--- config.mk ---
export PLATFORM = asap7
export DESIGN_NAME = tff_count_ctrl
export DESIGN_NICKNAME = d
export VERILOG_FILES = /design/src/rtl/tff_ctrl_pkg.sv /design/src/rtl/tff_cell.sv /design/src/rtl/tff_count_ctrl.sv
export SDC_FILE = /design/constraint.sdc
export NUM_CORES = 1
export LEC_CHECK = 0
export BUFFER_PORTS_ARGS = -buffer_cell BUFx2_ASAP7_75t_R
export CORE_MARGIN = 1
export CORE_UTILIZATION = 25
export CORNER = BC
export DETAILED_ROUTE_END_ITERATION = 10
export GPL_TIMING_DRIVEN = 0
export SETUP_SLACK_MARGIN = 20.0
export SLEW_MARGIN = 20
export SYNTH_ARGS = -nofsm -noshare
export SYNTH_HDL_FRONTEND = slang
export SYNTH_SLANG_ARGS = --single-unit
--- constraint.sdc ---
# times in ps, capacitances in fF
create_clock -name Clock -period 310 [get_ports Clock]
set_input_delay 15.5 -clock Clock [delete_from_list [all_inputs] [get_ports Clock]]
set_output_delay 15.5 -clock Clock [all_outputs]
set_load 5 [all_outputs]
--- src/rtl/tff_ctrl_pkg.sv ---
// rtl/tff_ctrl_pkg.sv - shared types and constants for the T-flip-flop counter controller
//
// Purpose : FSM state encoding and default counter width used by tff_count_ctrl.
// Contents: TFF_DEFAULT_WIDTH - default bank width
//           tff_state_e       - controller states IDLE / RUN / PAUSE
package tff_ctrl_pkg;

  localparam int TFF_DEFAULT_WIDTH = 8;

  typedef enum logic [1:0] {
    IDLE  = 2'd0,
    RUN   = 2'd1,
    PAUSE = 2'd2
  } tff_state_e;

endpackage

--- src/rtl/tff_cell.sv ---
// rtl/tff_cell.sv - single T flip-flop cell with synchronous set/clear
//
// Purpose: one bit of the counter bank. Q flips on a clock edge when T is high.
//          Set/Clear force Q synchronously and take priority over T.
// Ports  : Clock - rising-edge clock
//          Reset - asynchronous active-low reset, clears Q
//          T     - toggle enable
//          Set   - synchronous set (wins over Clear and T)
//          Clear - synchronous clear (wins over T)
//          Q     - cell state
module tff_cell (
  input  logic Clock,
  input  logic Reset,
  input  logic T,
  input  logic Set,
  input  logic Clear,
  output logic Q
);

  always_ff @(posedge Clock or negedge Reset) begin
    if (!Reset) begin
      Q <= 1'b0;
    end else if (Set) begin
      Q <= 1'b1;
    end else if (Clear) begin
      Q <= 1'b0;
    end else if (T) begin
      Q <= ~Q;
    end
  end

endmodule

--- src/rtl/tff_count_ctrl.sv ---
// rtl/tff_count_ctrl.sv - modulo counter built from a bank of T flip-flops with run/pause control
//
// Purpose : WIDTH tff_cell instances form a counter running 0..Modulus. A small
//           IDLE/RUN/PAUSE FSM decides when the bank steps; Load presets the bank
//           while not running. Optional down-counting is compiled in with the
//           macro TFF_CTRL_DOWN_EN (without it Dir is ignored).
// Ports   : Clock   - rising-edge clock
//           Reset   - asynchronous active-low reset
//           Start   - level, begin/resume counting
//           Stop    - level, pause counting (wins over Start)
//           OneShot - latched on entry to RUN; stop after the first wrap
//           Load    - preset request, honoured in IDLE/PAUSE only
//           LoadVal - preset value, clamped to Modulus
//           Modulus - terminal count
//           Dir     - 0 up, 1 down (TFF_CTRL_DOWN_EN builds only)
//           Count   - bank state
//           Toggle  - per-cell T enables this cycle
//           Busy    - registered, high in RUN
//           Wrap    - registered pulse, count wrapped on the last edge
//           Done    - registered pulse, a one-shot run ended on the last edge
module tff_count_ctrl
  import tff_ctrl_pkg::*;
#(
  parameter int WIDTH = TFF_DEFAULT_WIDTH
) (
  input  logic             Clock,
  input  logic             Reset,
  input  logic             Start,
  input  logic             Stop,
  input  logic             OneShot,
  input  logic             Load,
  input  logic [WIDTH-1:0] LoadVal,
  input  logic [WIDTH-1:0] Modulus,
  input  logic             Dir,
  output logic [WIDTH-1:0] Count,
  output logic [WIDTH-1:0] Toggle,
  output logic             Busy,
  output logic             Wrap,
  output logic             Done
);

  tff_state_e       state;
  logic             oneshot_q;

  logic             step_en;
  logic             load_en;
  logic [WIDTH-1:0] load_val;
  logic [WIDTH-1:0] up_t;
  logic             up_c;
  logic [WIDTH-1:0] step_t;
  logic             step_wrap;
  logic             wrap_now;

  // Stop in RUN suppresses the step on the same edge, so a pause freezes
  // the value that was visible when Stop was sampled.
  assign step_en = (state == RUN) && !Stop;
  assign load_en = (state != RUN) && Load;
  assign load_val = (LoadVal > Modulus) ? Modulus : LoadVal;

  // Ripple-carry toggle pattern of a binary incrementer: cell i flips when
  // every lower cell is 1.
  always_comb begin
    up_t = '0;
    up_c = 1'b1;
    for (int i = 0; i < WIDTH; i++) begin
      up_t[i] = up_c;
      up_c    = up_c & Count[i];
    end
  end

`ifdef TFF_CTRL_DOWN_EN
  logic [WIDTH-1:0] dn_t;
  logic             dn_c;

  // Decrementer pattern: cell i flips when every lower cell is 0.
  always_comb begin
    dn_t = '0;
    dn_c = 1'b1;
    for (int i = 0; i < WIDTH; i++) begin
      dn_t[i] = dn_c;
      dn_c    = dn_c & ~Count[i];
    end
  end

  // Wrap is detected only on exact equality with the terminal value. A count
  // that sits above a freshly lowered Modulus therefore rolls through
  // all-ones (or down to 0) as a plain binary step, without a Wrap pulse.
  always_comb begin
    step_t    = '0;
    step_wrap = 1'b0;
    if (Dir) begin
      step_wrap = (Count == '0);
      if (step_wrap) begin
        // A one-shot run finishes parked at 0 instead of reloading Modulus.
        step_t = oneshot_q ? '0 : (Count ^ Modulus);
      end else begin
        step_t = dn_t;
      end
    end else begin
      step_wrap = (Count == Modulus);
      step_t    = step_wrap ? Count : up_t;
    end
  end
`else
  logic unused_dir;
  assign unused_dir = Dir;

  // Toggling exactly the set bits clears the bank back to 0 at the top.
  always_comb begin
    step_wrap = (Count == Modulus);
    step_t    = step_wrap ? Count : up_t;
  end
`endif

  assign Toggle   = step_en ? step_t : '0;
  assign wrap_now = step_en && step_wrap;

  genvar gi;
  generate
    for (gi = 0; gi < WIDTH; gi++) begin : g_cell
      tff_cell u_cell (
        .Clock (Clock),
        .Reset (Reset),
        .T     (Toggle[gi]),
        .Set   (load_en &  load_val[gi]),
        .Clear (load_en & ~load_val[gi]),
        .Q     (Count[gi])
      );
    end
  endgenerate

  always_ff @(posedge Clock or negedge Reset) begin
    if (!Reset) begin
      state     <= IDLE;
      oneshot_q <= 1'b0;
      Busy      <= 1'b0;
      Wrap      <= 1'b0;
      Done      <= 1'b0;
    end else begin
      Wrap <= wrap_now;
      Done <= 1'b0;
      case (state)
        IDLE: begin
          if (Start && !Stop) begin
            state     <= RUN;
            oneshot_q <= OneShot;
            Busy      <= 1'b1;
          end
        end
        RUN: begin
          if (Stop) begin
            state <= PAUSE;
            Busy  <= 1'b0;
          end else if (wrap_now && oneshot_q) begin
            state <= IDLE;
            Busy  <= 1'b0;
            Done  <= 1'b1;
          end
        end
        PAUSE: begin
          // With both levels high Stop wins and the pause simply holds.
          if (Stop && !Start) begin
            state <= IDLE;
          end else if (Start && !Stop) begin
            state     <= RUN;
            oneshot_q <= OneShot;
            Busy      <= 1'b1;
          end
        end
        default: begin
          state <= IDLE;
          Busy  <= 1'b0;
        end
      endcase
    end
  end

endmodule
--- asap7_excerpts/config.mk ---
# From asap7/config.mk (excerpt)
# The design's config.mk overrides what is set with ?=.
export DONT_USE_CELLS          = *x1p*_ASAP7* *xp*_ASAP7*
export DONT_USE_CELLS          += SDF* ICG*
export IO_PLACER_H             ?= M4
export IO_PLACER_V             ?= M5
export MIN_ROUTING_LAYER       ?= M2
export MIN_CLK_ROUTING_LAYER   ?= M4
export MAX_ROUTING_LAYER       ?= M7
--- asap7_excerpts/tech.lef ---
# From asap7/lef/asap7_tech_1x_201209.lef (excerpt)
LAYER M1
  TYPE ROUTING ;
  DIRECTION VERTICAL ;
  PITCH 0.036 ;
  WIDTH 0.018 ;
END M1
LAYER M2
  TYPE ROUTING ;
  DIRECTION HORIZONTAL ;
  WIDTH 0.018 ;
  PITCH 0.045 0.036 ;
END M2
LAYER M3
  TYPE ROUTING ;
  DIRECTION VERTICAL ;
  PITCH 0.036 ;
  WIDTH 0.018 ;
END M3
LAYER M4
  TYPE ROUTING ;
  DIRECTION HORIZONTAL ;
  PITCH 0.048 ;
  WIDTH 0.024 ;
END M4
LAYER M5
  TYPE ROUTING ;
  DIRECTION VERTICAL ;
  PITCH 0.048 ;
  WIDTH 0.024 ;
END M5
LAYER M6
  TYPE ROUTING ;
  DIRECTION HORIZONTAL ;
  PITCH 0.064 ;
  WIDTH 0.032 ;
END M6
LAYER M7
  TYPE ROUTING ;
  DIRECTION VERTICAL ;
  PITCH 0.064 ;
  WIDTH 0.032 ;
  TYPE ROUTING ;
  DIRECTION VERTICAL ;
END M7
# From asap7/lef/asap7sc7p5t_28_R_1x_220121a.lef (excerpt)
SITE asap7sc7p5t
  CLASS CORE ;
  SIZE 0.054 BY 0.270 ;
END asap7sc7p5t
--- asap7_excerpts/setRC.tcl ---
# From asap7/setRC.tcl (excerpt)
# kohm/um and fF/um, for estimates until the routed wires are extracted.
set_layer_rc -layer M2 -resistance 4.62311E-02 -capacitance 1.84542E-01
set_layer_rc -layer M3 -resistance 3.63251E-02 -capacitance 1.53955E-01
set_layer_rc -layer M4 -resistance 2.03083E-02 -capacitance 1.89434E-01
set_layer_rc -layer M5 -resistance 1.93005E-02 -capacitance 1.71593E-01
set_layer_rc -layer M6 -resistance 1.18619E-02 -capacitance 1.76146E-01
set_layer_rc -layer M7 -resistance 1.25311E-02 -capacitance 1.47030E-01
set_wire_rc -signal -resistance 3.23151E-02 -capacitance 1.73323E-01
set_wire_rc -clock -resistance 5.13971E-02 -capacitance 1.44549E-01
--- asap7_excerpts/cells.lib ---
/* Parts of the Liberty data used for synthesis and timing (excerpt, values as in the source).
   Cells: for some kinds of gate, the type with the most total area after synthesis of the first
   run. Some cells of the worst setup path after synthesis of the first run are included. Delay
   tables are given for some arcs of that path. All files have the units and conditions of the
   first. Everything else is left out. */
/* asap7/lib/NLDM/asap7sc7p5t_INVBUF_RVT_FF_nldm_220122.lib.gz */
library (asap7sc7p5t_INVBUF_RVT_FF_nldm_211120) {
  delay_model : table_lookup;
  capacitive_load_unit (1,ff);
  leakage_power_unit : "1pW";
  time_unit : "1ps";
  voltage_unit : "1V";
  nom_temperature : 0;
  nom_voltage : 0.77;
  operating_conditions (PVT_0P77V_0C) {
    process : 1;
    temperature : 0;
    voltage : 0.77;
  }
  lu_table_template (delay_template_7x7_x1) {
    variable_1 : input_net_transition;
    variable_2 : total_output_net_capacitance;
  }
  cell (BUFx2_ASAP7_75t_R) {
    area : 0.0729;
    leakage_power () {
      value : 86.9786;
    }
    pin (Y) {
      direction : output;
      function : "A";
    }
    pin (A) {
      direction : input;
      capacitance : 0.577042;
    }
  }
  cell (BUFx6f_ASAP7_75t_R) {
    area : 0.1458;
    pin (Y) {
      direction : output;
      function : "A";
      timing () {
        related_pin : "A";
        timing_sense : positive_unate;
        timing_type : combinational;
        cell_fall (delay_template_7x7_x1) {
          index_1 ("5, 10, 20, 40, 80, 160, 320");
          index_2 ("2.88, 5.76, 11.52, 23.04, 46.08, 92.16, 184.32");
          values ( \
            "11.6621, 13.293, 16.0337, 20.8956, 30.1405, 48.369, 84.7359", \
            "13.3651, 14.9841, 17.745, 22.5971, 31.841, 50.0699, 86.4332", \
            "16.4406, 18.0847, 20.795, 25.6444, 34.9128, 53.1437, 89.5148", \
            "20.8547, 22.59, 25.426, 30.38, 39.6808, 57.9089, 94.2168", \
            "27.0463, 28.9333, 31.9833, 37.1106, 46.4456, 64.7215, 101.006", \
            "35.7222, 37.8226, 41.1084, 46.4533, 55.8543, 74.0139, 110.301", \
            "48.2373, 50.5824, 54.2681, 60.1279, 69.7688, 87.9994, 124.265" \
          );
        }
      }
    }
    pin (A) {
      direction : input;
      capacitance : 1.33316;
    }
  }
}
/* asap7/lib/NLDM/asap7sc7p5t_SIMPLE_RVT_FF_nldm_211120.lib.gz */
library (asap7sc7p5t_SIMPLE_RVT_FF_nldm_250407) {
  lu_table_template (delay_template_7x7) {
    variable_1 : input_net_transition;
    variable_2 : total_output_net_capacitance;
  }
  cell (OR2x6_ASAP7_75t_R) {
    area : 0.17496;
    pin (Y) {
      direction : output;
      function : "(A) + (B)";
      timing () {
        related_pin : "B";
        timing_sense : positive_unate;
        timing_type : combinational;
        cell_fall (delay_template_7x7) {
          index_1 ("5, 10, 20, 40, 80, 160, 320");
          index_2 ("2.88, 5.76, 11.52, 23.04, 46.08, 92.16, 184.32");
          values ( \
            "18.3755, 20.3946, 23.6763, 29.1725, 38.9046, 57.3727, 93.8161", \
            "19.5842, 21.6025, 24.8864, 30.3842, 40.1195, 58.591, 95.0375", \
            "21.9088, 23.9224, 27.1993, 32.7001, 42.4409, 60.9143, 97.3651", \
            "25.7401, 27.8116, 31.1491, 36.7153, 46.5087, 64.9737, 101.429", \
            "31.3391, 33.5084, 36.9886, 42.6791, 52.6359, 71.1958, 107.623", \
            "39.3928, 41.703, 45.4085, 51.3458, 61.4558, 80.0468, 116.536", \
            "50.9314, 53.4639, 57.5182, 63.8777, 74.4057, 93.2621, 129.676" \
          );
        }
      }
    }
    pin (A) {
      direction : input;
      capacitance : 1.11296;
    }
    pin (B) {
      direction : input;
      capacitance : 1.10821;
    }
  }
  cell (XOR2x2_ASAP7_75t_R) {
    area : 0.16038;
    cell_leakage_power : 157.72;
    leakage_power () {
      value : 157.72;
    }
    pin (Y) {
      direction : output;
      function : "(A * !B) + (!A * B)";
    }
    pin (A) {
      direction : input;
      capacitance : 0.995826;
    }
    pin (B) {
      direction : input;
      capacitance : 1.08174;
    }
  }
}
/* asap7/lib/NLDM/asap7sc7p5t_SEQ_RVT_FF_nldm_220123.lib */
library (asap7sc7p5t_SEQ_RVT_FF_nldm_220123) {
  cell (DFFASRHQNx1_ASAP7_75t_R) {
    area : 0.37908;
    leakage_power () {
      value : 190.671;
    }
    pin (QN) {
      direction : output;
      function : "IQN";
    }
    pin (CLK) {
      direction : input;
      capacitance : 0.503152;
    }
    pin (D) {
      direction : input;
      capacitance : 0.623429;
    }
    pin (RESETN) {
      direction : input;
      capacitance : 0.802909;
    }
    pin (SETN) {
      direction : input;
      capacitance : 1.16446;
    }
    ff (IQN,IQNN) {
      clear : "!SETN";
      clocked_on : "CLK";
      next_state : "!D";
      preset : "!RESETN";
    }
  }
}
======== Cells and area after synthesis of the first run, for the excerpt's cell types ========
cells by type
  library cell      count  area (um^2)
  DFFASRHQNx1       14     5.307
  BUFx2             21     1.531
  XOR2x2            9      1.443
  BUFx6f            2      0.292
  OR2x6             1      0.175
  other types (31)  149    14.740
  all cells         196    23.488

======== Worst setup path after synthesis of the first run, arc by arc ========
No wires, ideal clock.
start of the path
  path kind ............................... reg-to-output
  clock arrival at the launching flip-flop .. 0.0 ps
arcs
  library cell  pins     transitions  slew at the input (ps)  fanout  load capacitance (fF)  arc delay (ps)  output arrival (ps)
  DFFASRHQNx1   CLK->QN  rise->fall   0.0                     1       1.33                   38.3            38.3
  BUFx6f        A->Y     fall->fall   18.3                    7       5.21                   17.3            55.6
  OR3x2         C->Y     fall->fall   8.1                     5       4.63                   30.8            86.3
  OR2x6         B->Y     fall->fall   18.5                    4       3.52                   22.0            108.3
  OR3x2         C->Y     fall->fall   8.7                     4       3.60                   29.2            137.5
  OR3x1         C->Y     fall->fall   16.2                    2       1.28                   23.7            161.2
  INVx1         A->Y     fall->rise   11.9                    2       1.11                   8.3             169.5
  AO21x1        B->Y     rise->rise   10.1                    1       0.58                   11.4            180.9
  BUFx2         A->Y     rise->rise   7.3                     1       5.00                   18.9            199.8
end of the path
  arrival ................................. 199.8 ps
  data required time ...................... 294.5 ps
  slack ................................... 94.7 ps

==> out/results.ini, run 1 <==
[cells_and_area]
final_common_cell=BUFx2
syn2layout_area_growth_pct=26.1
diodes=0
layout_common_cells=BUFx2 (67), INVx1 (29), DFFASRHQNx1 (14), TIEHIx1 (14), AO21x1 (11)
drive_gt1_frac=0.465
final_area_um2=29.6
nFillCells=483
layout.nets=280

[synth]
yosys_warnings=1
netlist_area_um2=23.5
synth_cell_types=36
yosysTopAreaCell=DFFASRHQNx1
yosys.area_share.simple=0.249
synth.top_cells.by_area=DFFASRHQNx1 (23%), BUFx2 (6.5%), XOR2x2 (6.1%)
synth_fa_ha_area_frac=0.00559
synth_seq_cells=14
ys_seq_area_frac=0.226
synth_compound_area_frac=0.261
synthDominantCellAreaShare=0.226
synth_comb_area_leader=compound AO/OA/AOI/OAI gates
synth_ff_type=DFFASRHQNx1
async_flop_share=1.00
syn_area_per_cell_um2=0.120
synth_cells=196
synth_xor_area_frac=0.116

[route]
wire_per_inst_um=1.55
dr.max_layer_used=M5
wl_m4_um=46
ant_nets=0
wl_m2_um=216
drt_iter0_drc=59
via_count=1929
wl_m3_um=216
drtPass1Iterations=4
drt-vias-per-instance=5.92
wirelength_um=505
drc=0

[clocking]
cts_tree=built
cts_setup_buffers=0
clk_pin_slew_worst_paths_ps=21
clk_latency_ps=33
cts_buffers=3
clock_path_buffers=2
h-tree-depth=1
numClockSinks=14
cts-root-buf=BUFx2

[pwr]
ir_drop_uv=2170
p_seq_frac=0.248
cellLeakagePower_uw=0.0170
power.internal_uw=214
p_comb_frac=0.611
p_switching_uw=151
switching_share=0.413
power_uw=365
power_density_nw_per_um2=12300
clockPowerShare=0.141

[critical_path]
regToRegEndpoint=g_cell[6].u_cell.Q
worstSetupStartpoint=g_cell[0].u_cell.Q
critical_path_required_ps=295
r2r-start=state[0]
start_kind=register
end_kind=primary output
critPathKind=reg -> out
path_max_fanout=7
critPathArrivalTime_ps=258
reg2regPathDepth=7
reg2reg_slack_ps=88
crit_path_end=Toggle[7]

[run]
max-cap-violations=0

[place]
routabilityCongestion=0.523
io_buffers=40
dp_hpwl_um=426
dpl_worst_slack_ps=76.4
place_area_um2=29.0

[timing]
fin_crit_sh=0.882
fin_setup_tns_ps=0
fmax_mhz=3660
min_period_ps=274
rsz0062_at_grt=false
final-setup-viol-count=0
skew_ps=2.93
setup_slack_ps=36.5
worst_pin_slew_ps=47.2
maxSlewHeadroom=0.852
finalMaxSlewViolations=0
hold_violations=0

[global_routing]
grt_start_max_net_pins=15
grt_pass1_vias=1772
grt-ovfl-total=0
grt_pass1_wl_um=807
grt_usage=0.0453

[floorplanning]
initial_core_util=0.257
core-area_um2=91.3
fp.dieW_um=11.7
dieHeight_um=11.7
io_pins=42
rows=35
dieArea_um2=137

[worst_hold_path]
hp-class=in -> reg

[run_status]
status=finished clean

[worst min-delay path by stage]
stage | cells after the start | endpoint | startpoint
4_1_cts | 3 | oneshot_q | OneShot
3_3_place_gp | 1 | g_cell[4].u_cell.Q | Reset
6_report | 3 | oneshot_q | OneShot
3_5_place_dp | 1 | g_cell[4].u_cell.Q | Reset
5_1_grt | 3 | oneshot_q | OneShot
2_1_floorplan | 0 | Busy | Reset
[area by class of cell]
class	instances	area [um^2]	area share
repair buffers	43	3.13	0.106
tie cells	14	0.612	0.0207
flip-flops and latches	14	5.31	0.179
clock buffers	4	0.394	0.0133
well taps	70	2.04	0.0689
inverters	29	1.27	0.0428
multi-input cells	127	14.8	0.501
plain buffers	25	2.03	0.0684
[power by group through the flow]
stage | logic [uW] | registers (uW) | clock network, uW
6_report | 223 | 90.5 | 51.4
5_1_grt | 232 | 91.5 | 53.6
4_1_cts | 224 | 90.5 | 51.7
3_5_place_dp | 223 | 92.4 | 0
3_3_place_gp | 222 | 92.1 | 0
2_1_floorplan | 182 | 90.7 | 0
[routing by layer]
layer / up-vias / track usage
M1: 772 / -
M6: 0 / 0
M5: 0 / 0.0216
M4: 19 / 0.0115
M2: 1036 / 0.110
M7: - / 0
M3: 102 / 0.0801
[worst max-delay path, cell delays in order (launching register included)]
cell	delay [ps]
DFFASRHQNx1	44
BUFx6f	17
OR3x2	32
OR2x6	23
OR3x2	30
OR3x1	25
INVx1	9
AO21x1	12
BUFx2	12
BUFx2	18
[cells by family after synthesis]
| family | count (synthesis) |
|---|---|
| AO/OA/AOI/OAI | 50 |
| XOR/XNOR | 17 |
| adder cells (fa/ha/maj) | 1 |
| buffers and inverters | 54 |
| flip-flops | 14 |
| other | 1 |
| AND/OR/NAND/NOR | 59 |
[Yosys cell counts (all sizes together), types with 4 or more instances]
cell / number
AND2: 6
AND3: 9
AND4: 8
AO21: 11
AO221: 5
BUF: 25
DFFASRHQN: 14
INV: 29
NAND2: 5
NOR2: 4
OA21: 5
OA211: 5
OAI21: 9
OAI22: 4
OR2: 7
OR3: 12
OR4: 5
XNOR2: 8
XOR2: 9
[flip-flops by register name (all words and copies together), names as in the netlist]
name	count
Wrap	1
g_cell.u_cell.Q	8
Done	1
Busy	1
state	2
oneshot_q	1
[timing repair]
item / in CTS / in global routing
gates resized for setup: 0 / 0
endpoints found under the hold margin: 15 / 0
hold buffers: 3 / 0
[through the flow]
step           hold WS [ps]  instances   util
4_1_cts                5.76        326  0.324
2_1_floorplan         -1.40        209      -
6_report               5.61        326  0.324
5_1_grt                5.13        326  0.324
3_3_place_gp           20.2        319  0.318
3_5_place_dp           20.2        319  0.318
Note: power is estimated with default switching activity, not from simulation.
==> run 2, diff against run 1 <==
CORE_UTILIZATION = 35   (was 25)
==> run 2 against run 1 <==
Net effect:
- flip-flop and latch count did not move
- first-iteration DRC count is 39% lower
- sequential power hardly changed
- critical endpoint unchanged
- clock skew fell by 1.1 ps
- sequential share of layout area rose by 0.29 points
- power fell by 4.8%
- maximum frequency up 0.86%
- clock-buffer cell count is 1 lower
- routed wire length decreased by 8.9%
- final area decreased by 1.6%
- clock power down 33%
==> out/results.ini, run 2 (same netlist as run 1, synthesis figures left out) <==
[global_routing]
grt_usage=0.0565  ; was 0.0453
grt_pass1_wl_um=751  ; was 807 um
grt-ovfl-total=0  ; unchanged
grt_start_max_net_pins=15  ; unchanged
grt_pass1_vias=1689  ; was 1772

[floorplanning]
core-area_um2=66.0  ; was 91.3 um^2
rows=30  ; was 35
io_pins=42  ; unchanged
fp.dieW_um=10.2  ; was 11.7 um
initial_core_util=0.356  ; was 0.257
dieHeight_um=10.2  ; was 11.7 um
dieArea_um2=104  ; was 137 um^2

[run_status]
status=finished clean  ; unchanged

[cells_and_area]
largest_reg_flops=8  ; unchanged
layout.nets=280  ; unchanged
final_area_um2=29.2  ; was 29.6 um^2
syn2layout_area_growth_pct=24.1  ; was 26.1%
nFillCells=353  ; was 483
largestRegisters=g_cell.u_cell.Q: 8 flops, state: 2 flops  ; unchanged
final_common_cell=BUFx2  ; unchanged
regMostFlops=g_cell.u_cell.Q  ; unchanged
fin_util=0.442  ; was 0.324
diodes=0  ; unchanged
drive_gt1_frac=0.463  ; was 0.465
multiInputGateArea_um2=14.8  ; unchanged
layout_common_cells=BUFx2 (67), INVx1 (29), DFFASRHQNx1 (14), TIEHIx1 (14), AO21x1 (11)  ; unchanged
regArea_um2=5.31  ; unchanged

[route]
wire_per_inst_um=1.46  ; was 1.55 um
wl_m3_um=203  ; was 216 um
drt_iter0_drc=36  ; was 59
wl_m2_um=189  ; was 216 um
ant_nets=0  ; unchanged
wl_m4_um=46  ; unchanged
drt-vias-per-instance=6.08  ; was 5.92
drc=0  ; unchanged
via_count=1916  ; was 1929
wirelength_um=460  ; was 505 um
drtPass1Iterations=4  ; unchanged

[critical_path]
start_kind=register  ; unchanged
cpPeakStageDelay_ps=44  ; about the same
end_kind=primary output  ; unchanged
critical_path_required_ps=295  ; about the same
reg2regPathDepth=8  ; was 7
critPathKind=reg -> out  ; unchanged
path_max_fanout=7  ; unchanged
critPathArrivalTime_ps=256  ; was 258 ps
crit_chain=BUFx6f, OR3x2, OR2x6, OR3x2, OR3x1, INVx1, AO21x1, BUFx2, BUFx2  ; unchanged
cp_slowest_cell=DFFASRHQNx1  ; unchanged

[clocking]
numClockSinks=14  ; unchanged
clock_path_buffers=2  ; unchanged
ctsResizeCount=0  ; unchanged
cts_setup_buffers=0  ; unchanged
cts_buffers=3  ; unchanged
cts_tree=built  ; unchanged
clk_pin_slew_worst_paths_ps=18  ; was 21 ps
h-tree-depth=1  ; unchanged
cts-root-buf=BUFx2  ; unchanged
clk_latency_ps=31  ; was 33 ps

[timing]
worst_pin_slew_ps=47.1  ; was 47.2 ps
rsz0062_at_grt=false  ; unchanged
fmax_mhz=3690  ; was 3660 MHz
final-setup-viol-count=0  ; unchanged
maxSlewHeadroom=0.853  ; was 0.852
hold_violations=0  ; unchanged
fin_setup_tns_ps=0  ; unchanged
skew_ps=1.81  ; was 2.93 ps
min_period_ps=271  ; was 274 ps
hold_slack_ps=7.36  ; was 5.61 ps
fin_crit_sh=0.875  ; was 0.882
finalMaxSlewViolations=0  ; unchanged

[pwr]
clockPowerShare=0.100  ; was 0.141
power_density_nw_per_um2=11900  ; was 12300 nW/um^2
switching_share=0.424  ; was 0.413
power.internal_uw=200  ; was 214 uW
p_comb_frac=0.640  ; was 0.611
ir_drop_uv=1860  ; was 2170 uV
p_switching_uw=147  ; was 151 uW
cellLeakagePower_uw=0.0168  ; was 0.0170 uW
p_seq_frac=0.260  ; was 0.248

[place]
dp_hpwl_um=387  ; was 426 um
io_buffers=40  ; unchanged
place_area_um2=28.7  ; was 29.0 um^2
routabilityCongestion=0.528  ; was 0.523

[worst_hold_path]
hold_depth=3  ; unchanged
hp-class=in -> reg  ; unchanged

[run]
max-cap-violations=0  ; unchanged

run 2: cell types whose count changed in the layout (fill, tap and decap cells not counted), sizes merged:
cell and delta:
BUF -1
run 2: worst paths after layout:
path | from | to | slack [ps]
min | OneShot | oneshot_q | 7
max in group asynchronous | Reset | g_cell[4].u_cell.Q | 290
min in group asynchronous | Reset | Busy | 9
max reg2reg | state[1] | g_cell[6].u_cell.Q | 91
min reg2reg | state[1] | state[1] | 50
max | g_cell[0].u_cell.Q | Toggle[7] | 39
run 2: final cells by class:
| cell class | instances | area share |
|---|---|---|
| Tie cell | 14 | 0.0210 |
| Buffer | 25 | 0.0695 |
| Clock buffer | 3 | 0.00750 |
| Inverter | 29 | 0.0435 |
| Timing Repair Buffer | 43 | 0.108 |
| Multi-Input combinational cell | 127 | 0.509 |
| Tap cell | 60 | 0.0600 |
| Sequential cell | 14 | 0.182 |
run 2: metrics by stage:
stage	total power, uW	setup slack [ps]	std cells
detailed placement	315	75.9	309
floorplan	273	94.7	209
finish	347	38.8	315
global route	361	31.7	315
CTS	349	39.3	315
global placement	314	76.9	309
run 2: power groups by stage:
stage,Sequential (uW),Clock [uW],Combinational (uW)
2_1_floorplan,90.7,0,182
3_3_place_gp,92.2,0,222
3_5_place_dp,92.3,0,222
4_1_cts,90.5,35.4,223
5_1_grt,91.5,37.3,232
6_report,90.4,34.6,222
run 2: timing repair:
action / CTS / global route
hold buffers: 3 / 0
endpoints found under the setup margin: 0 / 0
hold endpoints to repair: 15 / 0
run 2: worst max-delay path: cells and delay by family, from the launching register on:
family	cells	cell delay [ps]
buffers and inverters	4	57
flip-flops	1	44
AND/OR/NAND/NOR	4	109
AO/OA/AOI/OAI	1	12
run 2: layer usage:
metal  up-vias  part of all wire  GRT usage
M3          99              0.44      0.102
M2        1027              0.41      0.137
M6           0                 0          0
M4          18              0.10     0.0185
M1         772                 -          -
M7           -                 0          0
M5           0             0.043     0.0193
